`src/rtl/config_ctrl_mc.sv`:
```
// Multi-channel configuration controller: decodes config flits from a credit-managed
// FIFO into channel writes, burst writes and burst reads, returning read data as response flits.
module config_ctrl_mc #(
    parameter int unsigned FW  = 59,
    parameter int unsigned FTW = 3,
    parameter int unsigned CHW = 2,
    parameter int unsigned NCH = 4,
    parameter int unsigned CAW = 15,
    parameter int unsigned CDW = 21,
    parameter int unsigned LW  = 4,
    parameter int unsigned XW  = 4,
    parameter int unsigned YW  = 4,
    parameter int unsigned IFD = 4,
    parameter int unsigned RL  = 1
) (
    input  logic               clk,
    input  logic               rst,
    input  logic               in_we,
    input  logic [FW-1:0]      in_wdata,
    output logic               in_credit,
    input  logic               work_busy,
    output logic [NCH-1:0]     cfg_we,
    output logic [CAW-1:0]     cfg_waddr,
    output logic [CDW-1:0]     cfg_wdata,
    output logic [NCH-1:0]     cfg_re,
    output logic [CAW-1:0]     cfg_raddr,
    input  logic [NCH*CDW-1:0] cfg_rdata,
    input  logic               out_full,
    output logic               out_we,
    output logic [FW-1:0]      out_wdata,
    output logic               busy,
    output logic               ovf,
    output logic [7:0]         err_cnt
);
    localparam int unsigned CH_LSB = FW - FTW - CHW;
    localparam int unsigned AD_LSB = CH_LSB - CAW;
    localparam int unsigned DT_LSB = AD_LSB - CDW;
    localparam int unsigned LN_LSB = DT_LSB - LW;
    localparam int unsigned X_LSB  = LN_LSB - XW;
    localparam int unsigned Y_LSB  = X_LSB - YW;
    localparam int unsigned PW     = (IFD > 1) ? $clog2(IFD) : 1;
    localparam int unsigned CW     = $clog2(IFD + 1);
    localparam int unsigned WTW    = $clog2(RL + 1);

    localparam logic [FTW-1:0] T_WR   = FTW'(0);
    localparam logic [FTW-1:0] T_WRB  = FTW'(1);
    localparam logic [FTW-1:0] T_DATA = FTW'(2);
    localparam logic [FTW-1:0] T_RD   = FTW'(3);
    localparam logic [FTW-1:0] T_RSP  = FTW'(7);
    localparam logic [CHW:0]   NCH_C  = (CHW+1)'(NCH);

    localparam logic [2:0] S_IDLE = 3'd0;
    localparam logic [2:0] S_WB   = 3'd1;
    localparam logic [2:0] S_RI   = 3'd2;
    localparam logic [2:0] S_RW   = 3'd3;
    localparam logic [2:0] S_RS   = 3'd4;

    logic [FW-1:0]  mem_q [IFD];
    logic [FW-1:0]  mem_d [IFD];
    logic [PW-1:0]  wr_ptr_q, wr_ptr_d, rd_ptr_q, rd_ptr_d;
    logic [CW-1:0]  fcnt_q, fcnt_d;
    logic           ovf_q, ovf_d;
    logic           empty, full, push, pop;

    logic [2:0]     state_q, state_d;
    logic [CHW-1:0] ch_q, ch_d;
    logic [CAW-1:0] addr_q, addr_d;
    logic [LW-1:0]  len_q, len_d;
    logic [XW-1:0]  ret_x_q, ret_x_d;
    logic [YW-1:0]  ret_y_q, ret_y_d;
    logic           drop_q, drop_d;
    logic [WTW-1:0] wait_q, wait_d;
    logic [CDW-1:0] hold_q, hold_d;

    logic [NCH-1:0] cfg_we_q, cfg_we_d, cfg_re_q, cfg_re_d;
    logic [CAW-1:0] cfg_waddr_q, cfg_waddr_d, cfg_raddr_q, cfg_raddr_d;
    logic [CDW-1:0] cfg_wdata_q, cfg_wdata_d;
    logic           out_we_q, out_we_d;
    logic [FW-1:0]  out_wdata_q, out_wdata_d;
    logic           credit_q;
    logic [7:0]     err_q, err_d;

    logic [FW-1:0]  head, rsp;
    logic [FTW-1:0] h_type;
    logic [CHW-1:0] h_ch;
    logic [CAW-1:0] h_addr;
    logic [CDW-1:0] h_data;
    logic [LW-1:0]  h_len;
    logic [XW-1:0]  h_x;
    logic [YW-1:0]  h_y;
    logic           h_ch_ok, err_inc, emit;
    logic [NCH-1:0] h_sel, q_sel;
    logic [CDW-1:0] rdata_sel, emit_data;
    logic           unused_rsv;

    function automatic logic [PW-1:0] ptr_inc(input logic [PW-1:0] p);
        return (p == PW'(IFD - 1)) ? '0 : p + PW'(1);
    endfunction

    assign empty   = (fcnt_q == '0);
    assign full    = (fcnt_q == CW'(IFD));
    assign head    = mem_q[rd_ptr_q];
    assign h_type  = head[FW-1 -: FTW];
    assign h_ch    = head[CH_LSB +: CHW];
    assign h_addr  = head[AD_LSB +: CAW];
    assign h_data  = head[DT_LSB +: CDW];
    assign h_len   = head[LN_LSB +: LW];
    assign h_x     = head[X_LSB +: XW];
    assign h_y     = head[Y_LSB +: YW];
    assign h_ch_ok = ({1'b0, h_ch} < NCH_C);
    assign h_sel   = NCH'(1) << h_ch;
    assign q_sel   = NCH'(1) << ch_q;
    assign unused_rsv = ^head[Y_LSB-1:0];

    always_comb begin
        rdata_sel = '0;
        for (int unsigned k = 0; k < NCH; k++) begin
            if (ch_q == CHW'(k)) rdata_sel = cfg_rdata[k*CDW +: CDW];
        end
    end

    // A push into a full FIFO is accepted when the head leaves in the same cycle.
    always_comb begin
        mem_d    = mem_q;
        wr_ptr_d = wr_ptr_q;
        rd_ptr_d = rd_ptr_q;
        fcnt_d   = fcnt_q;
        push     = in_we && (!full || pop);
        ovf_d    = ovf_q | (in_we && full && !pop);
        if (push) begin
            mem_d[wr_ptr_q] = in_wdata;
            wr_ptr_d        = ptr_inc(wr_ptr_q);
        end
        if (pop) rd_ptr_d = ptr_inc(rd_ptr_q);
        case ({push, pop})
            2'b10:   fcnt_d = fcnt_q + CW'(1);
            2'b01:   fcnt_d = fcnt_q - CW'(1);
            default: fcnt_d = fcnt_q;
        endcase
    end

    always_comb begin
        state_d     = state_q;
        ch_d        = ch_q;
        addr_d      = addr_q;
        len_d       = len_q;
        ret_x_d     = ret_x_q;
        ret_y_d     = ret_y_q;
        drop_d      = drop_q;
        wait_d      = wait_q;
        hold_d      = hold_q;
        cfg_we_d    = '0;
        cfg_waddr_d = cfg_waddr_q;
        cfg_wdata_d = cfg_wdata_q;
        cfg_re_d    = '0;
        cfg_raddr_d = cfg_raddr_q;
        out_we_d    = 1'b0;
        out_wdata_d = out_wdata_q;
        pop         = 1'b0;
        err_inc     = 1'b0;
        emit        = 1'b0;
        emit_data   = hold_q;

        case (state_q)
            S_IDLE: begin
                if (!empty && !work_busy) begin
                    pop = 1'b1;
                    case (h_type)
                        T_WR: begin
                            if (h_ch_ok) begin
                                cfg_we_d    = h_sel;
                                cfg_waddr_d = h_addr;
                                cfg_wdata_d = h_data;
                            end else begin
                                err_inc = 1'b1;
                            end
                        end
                        T_WRB: begin
                            ch_d    = h_ch;
                            addr_d  = h_addr;
                            len_d   = h_len;
                            drop_d  = !h_ch_ok;
                            err_inc = !h_ch_ok;
                            state_d = S_WB;
                        end
                        // The first read issues straight from the pop so cfg_re follows it by one cycle.
                        T_RD: begin
                            if (h_ch_ok) begin
                                ch_d        = h_ch;
                                addr_d      = h_addr;
                                len_d       = h_len;
                                ret_x_d     = h_x;
                                ret_y_d     = h_y;
                                cfg_re_d    = h_sel;
                                cfg_raddr_d = h_addr;
                                wait_d      = WTW'(RL);
                                state_d     = S_RW;
                            end else begin
                                err_inc = 1'b1;
                            end
                        end
                        default: err_inc = 1'b1;
                    endcase
                end
            end
            S_WB: begin
                if (!empty) begin
                    if (h_type != T_DATA) begin
                        err_inc = 1'b1;
                        state_d = S_IDLE;
                    end else if (!work_busy) begin
                        pop = 1'b1;
                        if (!drop_q) begin
                            cfg_we_d    = q_sel;
                            cfg_waddr_d = addr_q;
                            cfg_wdata_d = h_data;
                        end
                        addr_d = addr_q + CAW'(1);
                        if (len_q == '0) state_d = S_IDLE;
                        else             len_d   = len_q - LW'(1);
                    end
                end
            end
            S_RI: begin
                if (!work_busy) begin
                    cfg_re_d    = q_sel;
                    cfg_raddr_d = addr_q;
                    wait_d      = WTW'(RL);
                    state_d     = S_RW;
                end
            end
            // Read data bypasses the hold register when the output is free on the capture cycle.
            S_RW: begin
                if (wait_q != '0) begin
                    wait_d = wait_q - WTW'(1);
                end else begin
                    hold_d    = rdata_sel;
                    emit_data = rdata_sel;
                    if (!out_full) emit = 1'b1;
                    else           state_d = S_RS;
                end
            end
            S_RS: begin
                if (!out_full) emit = 1'b1;
            end
            default: state_d = S_IDLE;
        endcase

        rsp                   = '0;
        rsp[FW-1 -: FTW]      = T_RSP;
        rsp[CH_LSB +: CHW]    = ch_q;
        rsp[AD_LSB +: CAW]    = addr_q;
        rsp[DT_LSB +: CDW]    = emit_data;
        rsp[X_LSB +: XW]      = ret_x_q;
        rsp[Y_LSB +: YW]      = ret_y_q;
        if (emit) begin
            out_we_d    = 1'b1;
            out_wdata_d = rsp;
            addr_d      = addr_q + CAW'(1);
            if (len_q == '0) begin
                state_d = S_IDLE;
            end else begin
                len_d   = len_q - LW'(1);
                state_d = S_RI;
            end
        end

        err_d = (err_inc && err_q != 8'hFF) ? err_q + 8'd1 : err_q;
    end

    always_ff @(posedge clk) begin
        mem_q <= mem_d;
    end

    always_ff @(posedge clk) begin
        if (rst) begin
            wr_ptr_q    <= '0;
            rd_ptr_q    <= '0;
            fcnt_q      <= '0;
            ovf_q       <= 1'b0;
            state_q     <= S_IDLE;
            ch_q        <= '0;
            addr_q      <= '0;
            len_q       <= '0;
            ret_x_q     <= '0;
            ret_y_q     <= '0;
            drop_q      <= 1'b0;
            wait_q      <= '0;
            hold_q      <= '0;
            cfg_we_q    <= '0;
            cfg_waddr_q <= '0;
            cfg_wdata_q <= '0;
            cfg_re_q    <= '0;
            cfg_raddr_q <= '0;
            out_we_q    <= 1'b0;
            out_wdata_q <= '0;
            credit_q    <= 1'b0;
            err_q       <= '0;
        end else begin
            wr_ptr_q    <= wr_ptr_d;
            rd_ptr_q    <= rd_ptr_d;
            fcnt_q      <= fcnt_d;
            ovf_q       <= ovf_d;
            state_q     <= state_d;
            ch_q        <= ch_d;
            addr_q      <= addr_d;
            len_q       <= len_d;
            ret_x_q     <= ret_x_d;
            ret_y_q     <= ret_y_d;
            drop_q      <= drop_d;
            wait_q      <= wait_d;
            hold_q      <= hold_d;
            cfg_we_q    <= cfg_we_d;
            cfg_waddr_q <= cfg_waddr_d;
            cfg_wdata_q <= cfg_wdata_d;
            cfg_re_q    <= cfg_re_d;
            cfg_raddr_q <= cfg_raddr_d;
            out_we_q    <= out_we_d;
            out_wdata_q <= out_wdata_d;
            credit_q    <= pop;
            err_q       <= err_d;
        end
    end

    assign in_credit = credit_q;
    assign cfg_we    = cfg_we_q;
    assign cfg_waddr = cfg_waddr_q;
    assign cfg_wdata = cfg_wdata_q;
    assign cfg_re    = cfg_re_q;
    assign cfg_raddr = cfg_raddr_q;
    assign out_we    = out_we_q;
    assign out_wdata = out_wdata_q;
    assign busy      = (state_q != S_IDLE);
    assign ovf       = ovf_q;
    assign err_cnt   = err_q;

endmodule

```
`config.mk`:
```
export PLATFORM = asap7
export DESIGN_NAME = config_ctrl_mc
export DESIGN_NICKNAME = d
export VERILOG_FILES = /design/src/rtl/config_ctrl_mc.sv
export SDC_FILE = /design/constraint.sdc
export NUM_CORES = 1
export LEC_CHECK = 0
export BUFFER_PORTS_ARGS = -buffer_cell BUFx4_ASAP7_75t_R
export CORE_MARGIN = 1.2
export CORE_UTILIZATION = 47
export CORNER = TC
export CTS_CLUSTER_SIZE = 16
export DETAILED_ROUTE_END_ITERATION = 10
export GPL_ROUTABILITY_DRIVEN = 1
export PLACE_DENSITY = 0.75
export SYNTH_ARGS = -nofsm -noshare
export SYNTH_HDL_FRONTEND = slang
export SYNTH_SLANG_ARGS = --single-unit
```
`constraint.sdc`:
```
# times in ps, capacitances in fF
create_clock -name clk -period 450 [get_ports clk]
set_input_delay 22.5 -clock clk [delete_from_list [all_inputs] [get_ports clk]]
set_output_delay 22.5 -clock clk [all_outputs]
set_load 1 [all_outputs]
```
# Word level (Yosys, flattened, before mapping)
# Index checks and enable logic that the tools add are counted.
[word_totals] regBits=414 input_bits=148
[classes] n_addsub=8 n_lt_le_gt_ge=3 eq_ne=35 n_shift=2 muxes=86 bitwise_logic=3 n_reduce_logical=31
[ops] cell="bitwise mux 236 bit" n=1
[ops] cell="two-way mux 21 bit" n=11
[ops] cell="two-way mux 15 bit" n=13
[ops] cell="two-way mux 59 bit" n=3
[ops] cell="binary-select mux 59 bit (select 2 bit)" n=1
[ops] cell="demux 59 bit (select 2 bit)" n=1
[ops] cell="case mux 15 bit (2 select lines)" n=3
[ops] cell="two-way mux 4 bit" n=15
[ops] cell="case mux 21 bit (2 select lines)" n=1
[ops] cell="two-way mux 3 bit" n=9
[ops] cell="!= test 3 bit (second input constant)" n=8
[ops] cell="case mux 4 bit (2 select lines)" n=3
[ops] cell="adder 15 x 1 -> 15 bit (second input constant)" n=1
[ops] cell="two-way mux 1 bit" n=15
[ops] cell="case mux 3 bit (5 select lines)" n=1
[ops] cell="!= test 2 bit (second input constant)" n=7
[ops] cell="case mux 3 bit (2 select lines)" n=2
[ops] cell="AND reduction 6 bit" n=2
[ops] cell="== test 2 bit (second input constant)" n=5
[ops] cell="== test 3 x 2 -> 1 bit (second input constant)" n=3
[ops] cell="logical NOT 3 bit" n=3
[ops] cell="AND reduction 9 bit" n=1
[ops] cell="nonzero test 3 bit" n=3
[ops] cell="adder 8 x 1 -> 8 bit (second input constant)" n=1
[ops] cell="31 further kinds" n=55

# Depth between registers and ports, before layout
# Gate-level depths: netlist of run 1.
[depth] ltp_word=12 mapped_depth=11 mapped_depth_nobuf=8

# Least setup slack after synthesis of run 1
# Ideal clock, no wire load.
[synth_timing] path_kind="reg2reg" start="register rd_ptr_q[1]" end="register mem_q[18] (netlist name)" setup_ps=18.0 t_arrival_ps=338.5 path_slack_ps=93.5 stages_incl_launch_ff=11 n_path_buf=3 period_less_slack_ps=356.5 path_cell_list="DFFHQNx1 > INVx2 > BUFx6f > AO211x2 > AND4x2 > AO21x1 > BUFx3 > NAND2x2 > BUFx3 > NAND2x1 > OA21x2"
[synth_via] elab_chain_cells=10
[synth_rtl] item="start: declaration" line="60" source="logic [PW-1:0] wr_ptr_q, wr_ptr_d, rd_ptr_q, rd_ptr_d;"
[synth_rtl] item="start signal: assignment" line="301" source="rd_ptr_q <= rd_ptr_d;"
[synth_rtl] item="NOT 2 -> 3 bit (implied by the code)" line="102" source="assign head = mem_q[rd_ptr_q];"
[synth_rtl] item="binary-select mux 59 bit (select 2 bit)" line="102"
[synth_rtl] item="two-way mux 59 bit (implied by the code) (2 in a row)" line="102"
[synth_rtl] item="!= test 3 x 2 -> 1 bit" line="208" source="if (h_type != T_DATA) begin"
[synth_rtl] item="two-way mux 1 bit" line="208"
[synth_rtl] item="two-way mux 1 bit" line="207" source="if (!empty) begin"
[synth_rtl] item="case mux 1 bit (2 select lines)" line="164" source="case (state_q)"
[synth_rtl] item="logical OR 1 bit" line="128" source="push = in_we && (!full || pop);"
[synth_rtl] item="logical AND 1 bit" line="128"
[synth_rtl] item="end signal: assignment" line="272" source="mem_q <= mem_d;"
[synth_rtl] item="end: declaration" line="58" source="logic [FW-1:0] mem_q [IFD];"
# No other way between the ends. The select of a mux whose other input is x is not followed.
# A chain may end at the register's enable or synchronous reset.

# Worst setup path in the final report of run 1
[layout_timing] start="register rd_ptr_q[1]" end="register mem_q[153] (netlist name)"
# Same word-level chain as after synthesis.

==> summary.log, run 1 <==
qor: timing.min_period_over_period 96.8%
qor: die.chip_height 26.5 um
qor: clock_network.clkLatencyLatePin 106 ps
qor: synthesis.synth-seq-cells 390
qor: timing.hold_violations 0
qor: setup_path.required_time_of_the_critical_path 542 ps
qor: drt.drt-m2-wl 2280 um
qor: layout.finalNetCount 2746
qor: layout.layout.cell_area.non_filler 323 um^2
qor: synthesis.mappedNetlistArea 274 um^2
qor: timing.grt_setup_unrepaired false
qor: place.place_area 295 um^2
qor: place.hpwlAfterDp 4100 um
qor: timing.max_frequency 2.29 GHz
qor: setup_path.critical_path.startpoint_type register
qor: die.core_area 572 um^2
qor: place.routabilityCongestion 0.565
qor: timing.tightestPinTransition 292 ps
qor: drt.detailroute.wirelength.m4 602 um
qor: layout.flow.area_growth_from_synthesis 17.9%
qor: timing.timing.clock.skew 16.7 ps
qor: global_route.grt.total_usage 10.2%
qor: synthesis.synth_cells 2186
qor: power_and_ir_drop.pleak 0.308 uW
qor: drt.m3_wirelength 3010 um
qor: drt.post_drt_wl_per_cell 2.20 um
qor: timing.fin_setup_tns 0 ps
qor: clock_network.cts-root-to-sink-buffers 3
qor: synthesis.synthMostInstantiatedCell DFFHQNx1
qor: drt.route.detailed.vias_per_inst 7.35
qor: outcome.outcome finished, final reports clean
qor: synthesis.synth_commonest_cells DFFHQNx1 (390), AO21x1 (281), INVx1 (267)
qor: timing.setup_viol 0
qor: synthesis.mapped_avg_cell_area 0.125 um^2
qor: timing.final.setup.worst_slack 14.2 ps
qor: place.place.port_buffers 261
qor: setup_path.endpoint_kind register
qor: die.die_width 26.5 um
qor: layout.fillers 2805
qor: global_route.grt_first_pass_wirelength 9530 um
qor: layout.n_antenna_cell 0
qor: global_route.grt_pass1_vias 18900
qor: worst_hold_path.hold_path.class in2reg
qor: power_and_ir_drop.pwr_density_cell 14600 nW/um^2
qor: setup_path.crit_fanout 58
qor: die.initial_core_util 47.9%
qor: clock_network.clock_sink_count 390
qor: worst_hold_path.hold_end mem_q[224]
qor: timing.slew-limit-headroom 8.64%
qor: setup_path.r2r_setup_slack 14 ps
qor: clock_network.cts-root-buf BUFx8
qor: synthesis.ys.flop_type DFFHQNx1
qor: drt.violation_count_after_the_first_detailed_routing_iteration 422
qor: die.io_pins 278
qor: drt.wirelength 6130 um
qor: clock_network.clk_pin_slew_worst_paths 16 ps
qor: timing.drv_slew 0
qor: setup_path.critPathKind reg2reg
qor: die.num_rows 88
qor: drt.detail-route-antenna-nets 0
qor: run.max-cap-violations 0
qor: synthesis.yosysWarningCount 1
qor: setup_path.arrival 528 ps
qor: place.pre_cts_slack 25.9 ps
qor: synthesis.synth_cell_type_count 40
qor: setup_path.timing.reg2reg.worst_path_depth 10
qor: clock_network.tritoncts built
qor: clock_network.htree_num_levels 1
qor: drt.vias 20500
qor: timing.period_minus_slack 436 ps
qor: setup_path.r2r_start rd_ptr_q[1]
qor: die.floorplan.die_area 704 um^2
qor: clock_network.cts-buffers-inserted 28
qor: synthesis.post_synth_main_area_contributors DFFHQNx1 (42%), OA211x2 (9.9%), AO21x1 (9.0%)
qor: worst_hold_path.holdCritStartpoint in_wdata[47]
qor: setup_path.worst_setup_path_startpoint rd_ptr_q[1]
qor: synthesis.synth_top_area_share 41.5%
qor: drt.drtPass1Iterations 4
qor: global_route.grt_max_degree 130
qor: worst_hold_path.min_path_cells 5
qor: synthesis.post-synth-top-area-cell DFFHQNx1
qor: drt.highest-signal-layer M5
qor: layout.drive_above_1_share 39.5%
qor: synthesis.synthArstFlopShare 0%
qor: drt.route.detailed.drc 0
qor: power_and_ir_drop.ir_worst_vdd 5.94 mV
qor: global_route.grt_remaining_overflow 0
qor: setup_path.timing.rr.end mem_q[153]
qor: synthesis.synth_sequential_area_ratio 41.5%
worst max-delay path by stage:
stage	to	slack [ps]	cells past startpoint
3_5_place_dp	mem_q[144]	26	9
2_1_floorplan	mem_q[18]	93	10
6_report	mem_q[153]	14	10
3_3_place_gp	mem_q[141]	29	8
4_1_cts	mem_q[131]	4	10
5_1_grt	cfg_raddr[7]	0.5	8
cell usage in the layout (no fill, tap or decap), types with 14 or more instances in the layout:
| master | netlist | layout |
|---|---|---|
| NAND2x1 | 233 | 233 |
| OA211x2 | 233 | 233 |
| BUFx2 | 125 | 256 |
| BUFx4 | 0 | 261 |
| AND3x1 | 26 | 26 |
| AO32x1 | 14 | 14 |
| OR2x2 | 40 | 40 |
| OA21x2 | 95 | 95 |
| BUFx3 | 21 | 28 |
| AO21x1 | 281 | 280 |
| AND2x2 | 35 | 35 |
| BUFx6f | 23 | 14 |
| DFFHQNx1 | 390 | 387 |
| INVx1 | 267 | 265 |
| BUFx16f | 0 | 25 |
| OAI21x1 | 29 | 29 |
| NOR2x1 | 218 | 218 |
| OR3x1 | 61 | 61 |
| AOI211x1 | 23 | 23 |
critical path: stages, from the launching register on:
cell and delay, ps:
DFFHQNx3 71, BUFx6f 30, AND2x2 27, AO211x2 28, AND4x2 49, AO21x2 42, AND3x1 39, BUFx6f 50
NOR2x1 23, AO21x1 25, BUFx2 19
flip-flops by register name (all words and copies together) (netlist names), 2 cells and up:
name	cells
len_q	4
hold_q	21
ch_q	2
cfg_we	4
ret_x_q	4
cfg_raddr	15
state_q	3
ret_y_q	4
mem_q	212
out_wdata	47
fcnt_q	3
rd_ptr_q	2
cfg_re	4
wr_ptr_q	2
err_cnt	8
cfg_wdata	21
cfg_waddr	15
addr_q	15
logic make-up after synthesis:
group / count (synthesis) / synth area share [%]
XOR/XNOR: 6 / 0.351
AO/OA/AOI/OAI: 706 / 27.5
flip-flops: 390 / 41.5
other: 1 / 0.0160
AND/OR/NAND/NOR: 635 / 20.5
buffers and inverters: 448 / 10.1
timing repair:
action                     4_1_cts  5_1_grt
resized for setup                0        1
setup buffers                    0        0
setup endpoints to repair        0       47
hold buffers                   247        1
hold endpoints to repair       250        1
where the power goes:
group          total, uW  internal (uW)  switching (uW)
combinational       1970           1060             907
sequential          1940           1690             257
clock                800            428             372
total               4710           3180            1530
layout make-up:
type,instances,area [um^2],share of cell area [%]
inverters,269,11.8,3.67
clock buffers,36,9.13,2.83
flip-flops and latches,390,114,35.2
well taps,176,5.13,1.59
tie cells,10,0.437,0.135
repair buffers,552,49.4,15.3
multi-input cells,1347,132,41.0
clock inverters,2,0.700,0.217
metal layers:
layer / track usage (%) / vias to the layer above
M1: - / 8078
M2: 23.4 / 10900
M3: 21.6 / 1228
M4: 1.96 / 224
M5: 2.19 / 0
M6: 0 / 0
M7: 0 / -
through the flow:
step | hold WS (ps) | instances | power (uW) | util (%)
6_report | 2.95 | 2782 | 4710 | 56.4
5_1_grt | 0.252 | 2782 | 4860 | 56.4
4_1_cts | 0.0448 | 2781 | 4710 | 56.4
3_5_place_dp | 53.7 | 2496 | 3820 | 51.5
3_3_place_gp | 52.6 | 2496 | 3800 | 51.5
2_1_floorplan | 30.7 | 2195 | 3560 | -
(Power assumes the default switching activity.)
==> run 2: changes to the inputs <==
Settings changed: PLACE_DENSITY 0.75 to 0.71.
Clock period 450 ps to 380 ps, I/O delays scaled along.
==> summary.log, run 2 (synthesis gave the netlist of run 1 again) <==
qor: clock_network.cts-root-to-sink-buffers 3 [unchanged]
qor: setup_path.endpoint_kind register [unchanged]
qor: drt.drtPass1Iterations 5 [was 4]
qor: timing.min_period_over_period 104% [was 96.8%]
qor: layout.multi_input_comb_area 133 um^2 [was 132 um^2]
qor: timing.hold_violations 0 [unchanged]
qor: setup_path.worstPathBufferInverterCount 3 [unchanged]
qor: timing.fin_setup_tns -82.0 ps [was 0 ps]
qor: drt.route.detailed.drc 0 [unchanged]
qor: layout.number_of_flip_flops_under_the_largest_register_name 212 [unchanged]
qor: worst_hold_path.min_path_cells 5 [unchanged]
qor: die.chip_height 26.5 um [unchanged]
qor: clock_network.cts-buffers-inserted 28 [unchanged]
qor: worst_hold_path.hold_end ovf [was mem_q[224]]
qor: clock_network.htree_num_levels 1 [unchanged]
qor: drt.route.detailed.vias_per_inst 7.26 [was 7.35]
qor: die.initial_core_util 47.9% [unchanged]
qor: setup_path.critical_path.top_delay_family buffers and inverters [was simple AND/OR/NAND/NOR gates]
qor: power_and_ir_drop.ir_worst_vdd 6.89 mV [was 5.94 mV]
qor: setup_path.r2r_setup_slack -13 ps [was 14 ps]
qor: setup_path.timing.reg2reg.worst_path_depth 6 [was 10]
qor: outcome.outcome finished, violations left [was finished, final reports clean]
qor: layout.drive_above_1_share 39.6% [was 39.5%]
qor: clock_network.tritoncts built [unchanged]
qor: layout.final_cell_count_no_fill 2778 [was 2782]
qor: die.floorplan.die_area 704 um^2 [unchanged]
qor: timing.slew-limit-headroom 47.6% [was 8.64%]
qor: layout.fillers 2939 [was 2805]
qor: setup_path.required_time_of_the_critical_path 466 ps [was 542 ps]
qor: place.place_area 301 um^2 [was 295 um^2]
qor: timing.final.setup.worst_slack -13.5 ps [was 14.2 ps]
qor: place.place.port_buffers 261 [unchanged]
qor: timing.max_frequency 2.54 GHz [was 2.29 GHz]
qor: timing.period_minus_slack 393 ps [was 436 ps]
qor: timing.timing.clock.skew 11.3 ps [was 16.7 ps]
qor: outcome.failed_checks setup timing
qor: timing.setup_viol 11 [was 0]
qor: layout.n_antenna_cell 0 [unchanged]
qor: die.io_pins 278 [unchanged]
qor: setup_path.r2r_start rd_ptr_q[1] [unchanged]
qor: global_route.grt_first_pass_wirelength 9620 um [was 9530 um]
qor: die.num_rows 88 [unchanged]
qor: power_and_ir_drop.pleak 0.323 uW [was 0.308 uW]
qor: clock_network.clk_pin_slew_worst_paths 15 ps [was 16 ps]
qor: setup_path.critPathMaxStageDelay 87 ps [was 71 ps]
qor: clock_network.clock_sink_count 390 [unchanged]
qor: power_and_ir_drop.pwr_density_cell 17200 nW/um^2 [was 14600 nW/um^2]
qor: setup_path.worst_path_max_delay_cell DFFHQNx3 [unchanged]
qor: layout.layout.cell_area.non_filler 327 um^2 [was 323 um^2]
qor: global_route.grt_remaining_overflow 0 [unchanged]
qor: worst_hold_path.hold_path.class in2reg [unchanged]
qor: drt.post_drt_wl_per_cell 2.25 um [was 2.20 um]
qor: timing.tightestPinTransition 168 ps [was 292 ps]
qor: clock_network.cts-root-buf BUFx8 [unchanged]
qor: layout.registers.top_by_ff_count mem_q [unchanged]
qor: setup_path.arrival 479 ps [was 528 ps]
qor: die.die_width 26.5 um [unchanged]
qor: timing.drv_slew 0 [unchanged]
qor: global_route.grt_max_degree 144 [was 130]
qor: drt.vias 20200 [was 20500]
qor: drt.detail-route-antenna-nets 0 [unchanged]
qor: place.placedCellCount 2549 [was 2496]
qor: setup_path.crit_fanout 63 [was 58]
qor: setup_path.critPathKind reg2reg [unchanged]
qor: layout.layout.area.seq 114 um^2 [unchanged]
qor: worst_hold_path.holdCritStartpoint in_we [was in_wdata[47]]
qor: timing.grt_setup_unrepaired true [was false]
qor: clock_network.clkLatencyLatePin 99 ps [was 106 ps]
qor: run.max-cap-violations 0 [unchanged]
qor: drt.violation_count_after_the_first_detailed_routing_iteration 479 [was 422]
qor: setup_path.timing.rr.end cfg_wdata[6] [was mem_q[153]]
qor: timing.fin_hold_ws 3.04 ps [was 2.95 ps]
qor: place.hpwlAfterDp 4300 um [was 4100 um]
qor: global_route.grt_pass1_vias 18600 [was 18900]
qor: layout.final_util 57.1% [was 56.4%]
qor: place.routabilityCongestion 0.578 [was 0.565]
qor: setup_path.critical_path.startpoint_type register [unchanged]
qor: global_route.grt.total_usage 10.3% [was 10.2%]
qor: setup_path.path_cells BUFx6f > BUFx24 > BUFx24 > OA211x2 > OR3x1 > OA211x2 [was BUFx6f > AND2x2 > AO211x2 > AND4x2 > AO21x2 > AND3x1 > BUFx6f > NOR2x1 > AO21x1 > BUFx2]
qor: layout.layout.cells.most_common_list DFFHQNx1 (387), AO21x1 (279), INVx1 (265) [was DFFHQNx1 (387), AO21x1 (280), INVx1 (265)]
qor: drt.wirelength 6240 um [was 6130 um]
qor: layout.finalNetCount 2739 [was 2746]
qor: die.core_area 572 um^2 [unchanged]
qor: layout.final_common_cell DFFHQNx1 [unchanged]
qor: layout.flow.area_growth_from_synthesis 19.3% [was 17.9%]
## run 2: timing repair
item                                    CTS  global route
endpoints found under the setup margin  203           180
pin swaps                                 0             8
hold endpoints to repair                232             0
cloned                                    1             2
resized for setup                        10            18
setup buffers                             0            10
hold buffers                            174             0
## run 2: worst max path at each step
stage | startpoint | endpoint | slack (ps) | depth (start not counted)
after global placement | rd_ptr_q[1] | mem_q[213] | -14 | 7
final | rd_ptr_q[1] | cfg_wdata[6] | -13 | 6
after global routing | rd_ptr_q[1] | cfg_wdata[19] | -7 | 10
after CTS | rd_ptr_q[1] | cfg_wdata[1] | 0.3 | 8
after detailed placement | rd_ptr_q[1] | mem_q[213] | -16 | 7
after floorplan | rd_ptr_q[1] | mem_q[18] | 23 | 10
## run 2: per-stage QoR
step	total power, uW	setup slack (ps)
after floorplan	4210	23.5
after global placement	4600	-13.6
after detailed placement	4630	-16.4
after CTS	5600	0.319
after global routing	5810	-7.35
final	5630	-13.5
## run 2: layer usage
metal	part of all wire (%)	track usage (%)	vias to the layer above	wire length, um
M1	-	-	8067	-
M2	39	24.2	10800	2420
M3	48	21.3	1129	3010
M4	9.6	2.39	193	600
M5	3.4	2.12	0	213
M6	0	0	0	0
M7	0	0	-	0
## run 2: power breakdown
group / switching, uW / leakage (uW) / internal (uW)
registers: 302 / 0.0878 / 2000
logic: 1080 / 0.220 / 1300
clock network: 432 / 0.0149 / 524
total: 1810 / 0.323 / 3820
## run 2: layout make-up
type / instances / share of cell area, %
Tap cell: 176 / 1.57
Timing Repair Buffer: 545 / 16.2
Clock inverter: 1 / 0.0981
Clock buffer: 40 / 2.96
Multi-Input combinational cell: 1347 / 40.6
Sequential cell: 390 / 34.8
Inverter: 269 / 3.64
Tie cell: 10 / 0.134
## run 2: worst min-delay path: cells and delay by family
kind	cells	cell delay [ps]
buffers and inverters	3	58
AOI/OAI and AO/OA	2	36
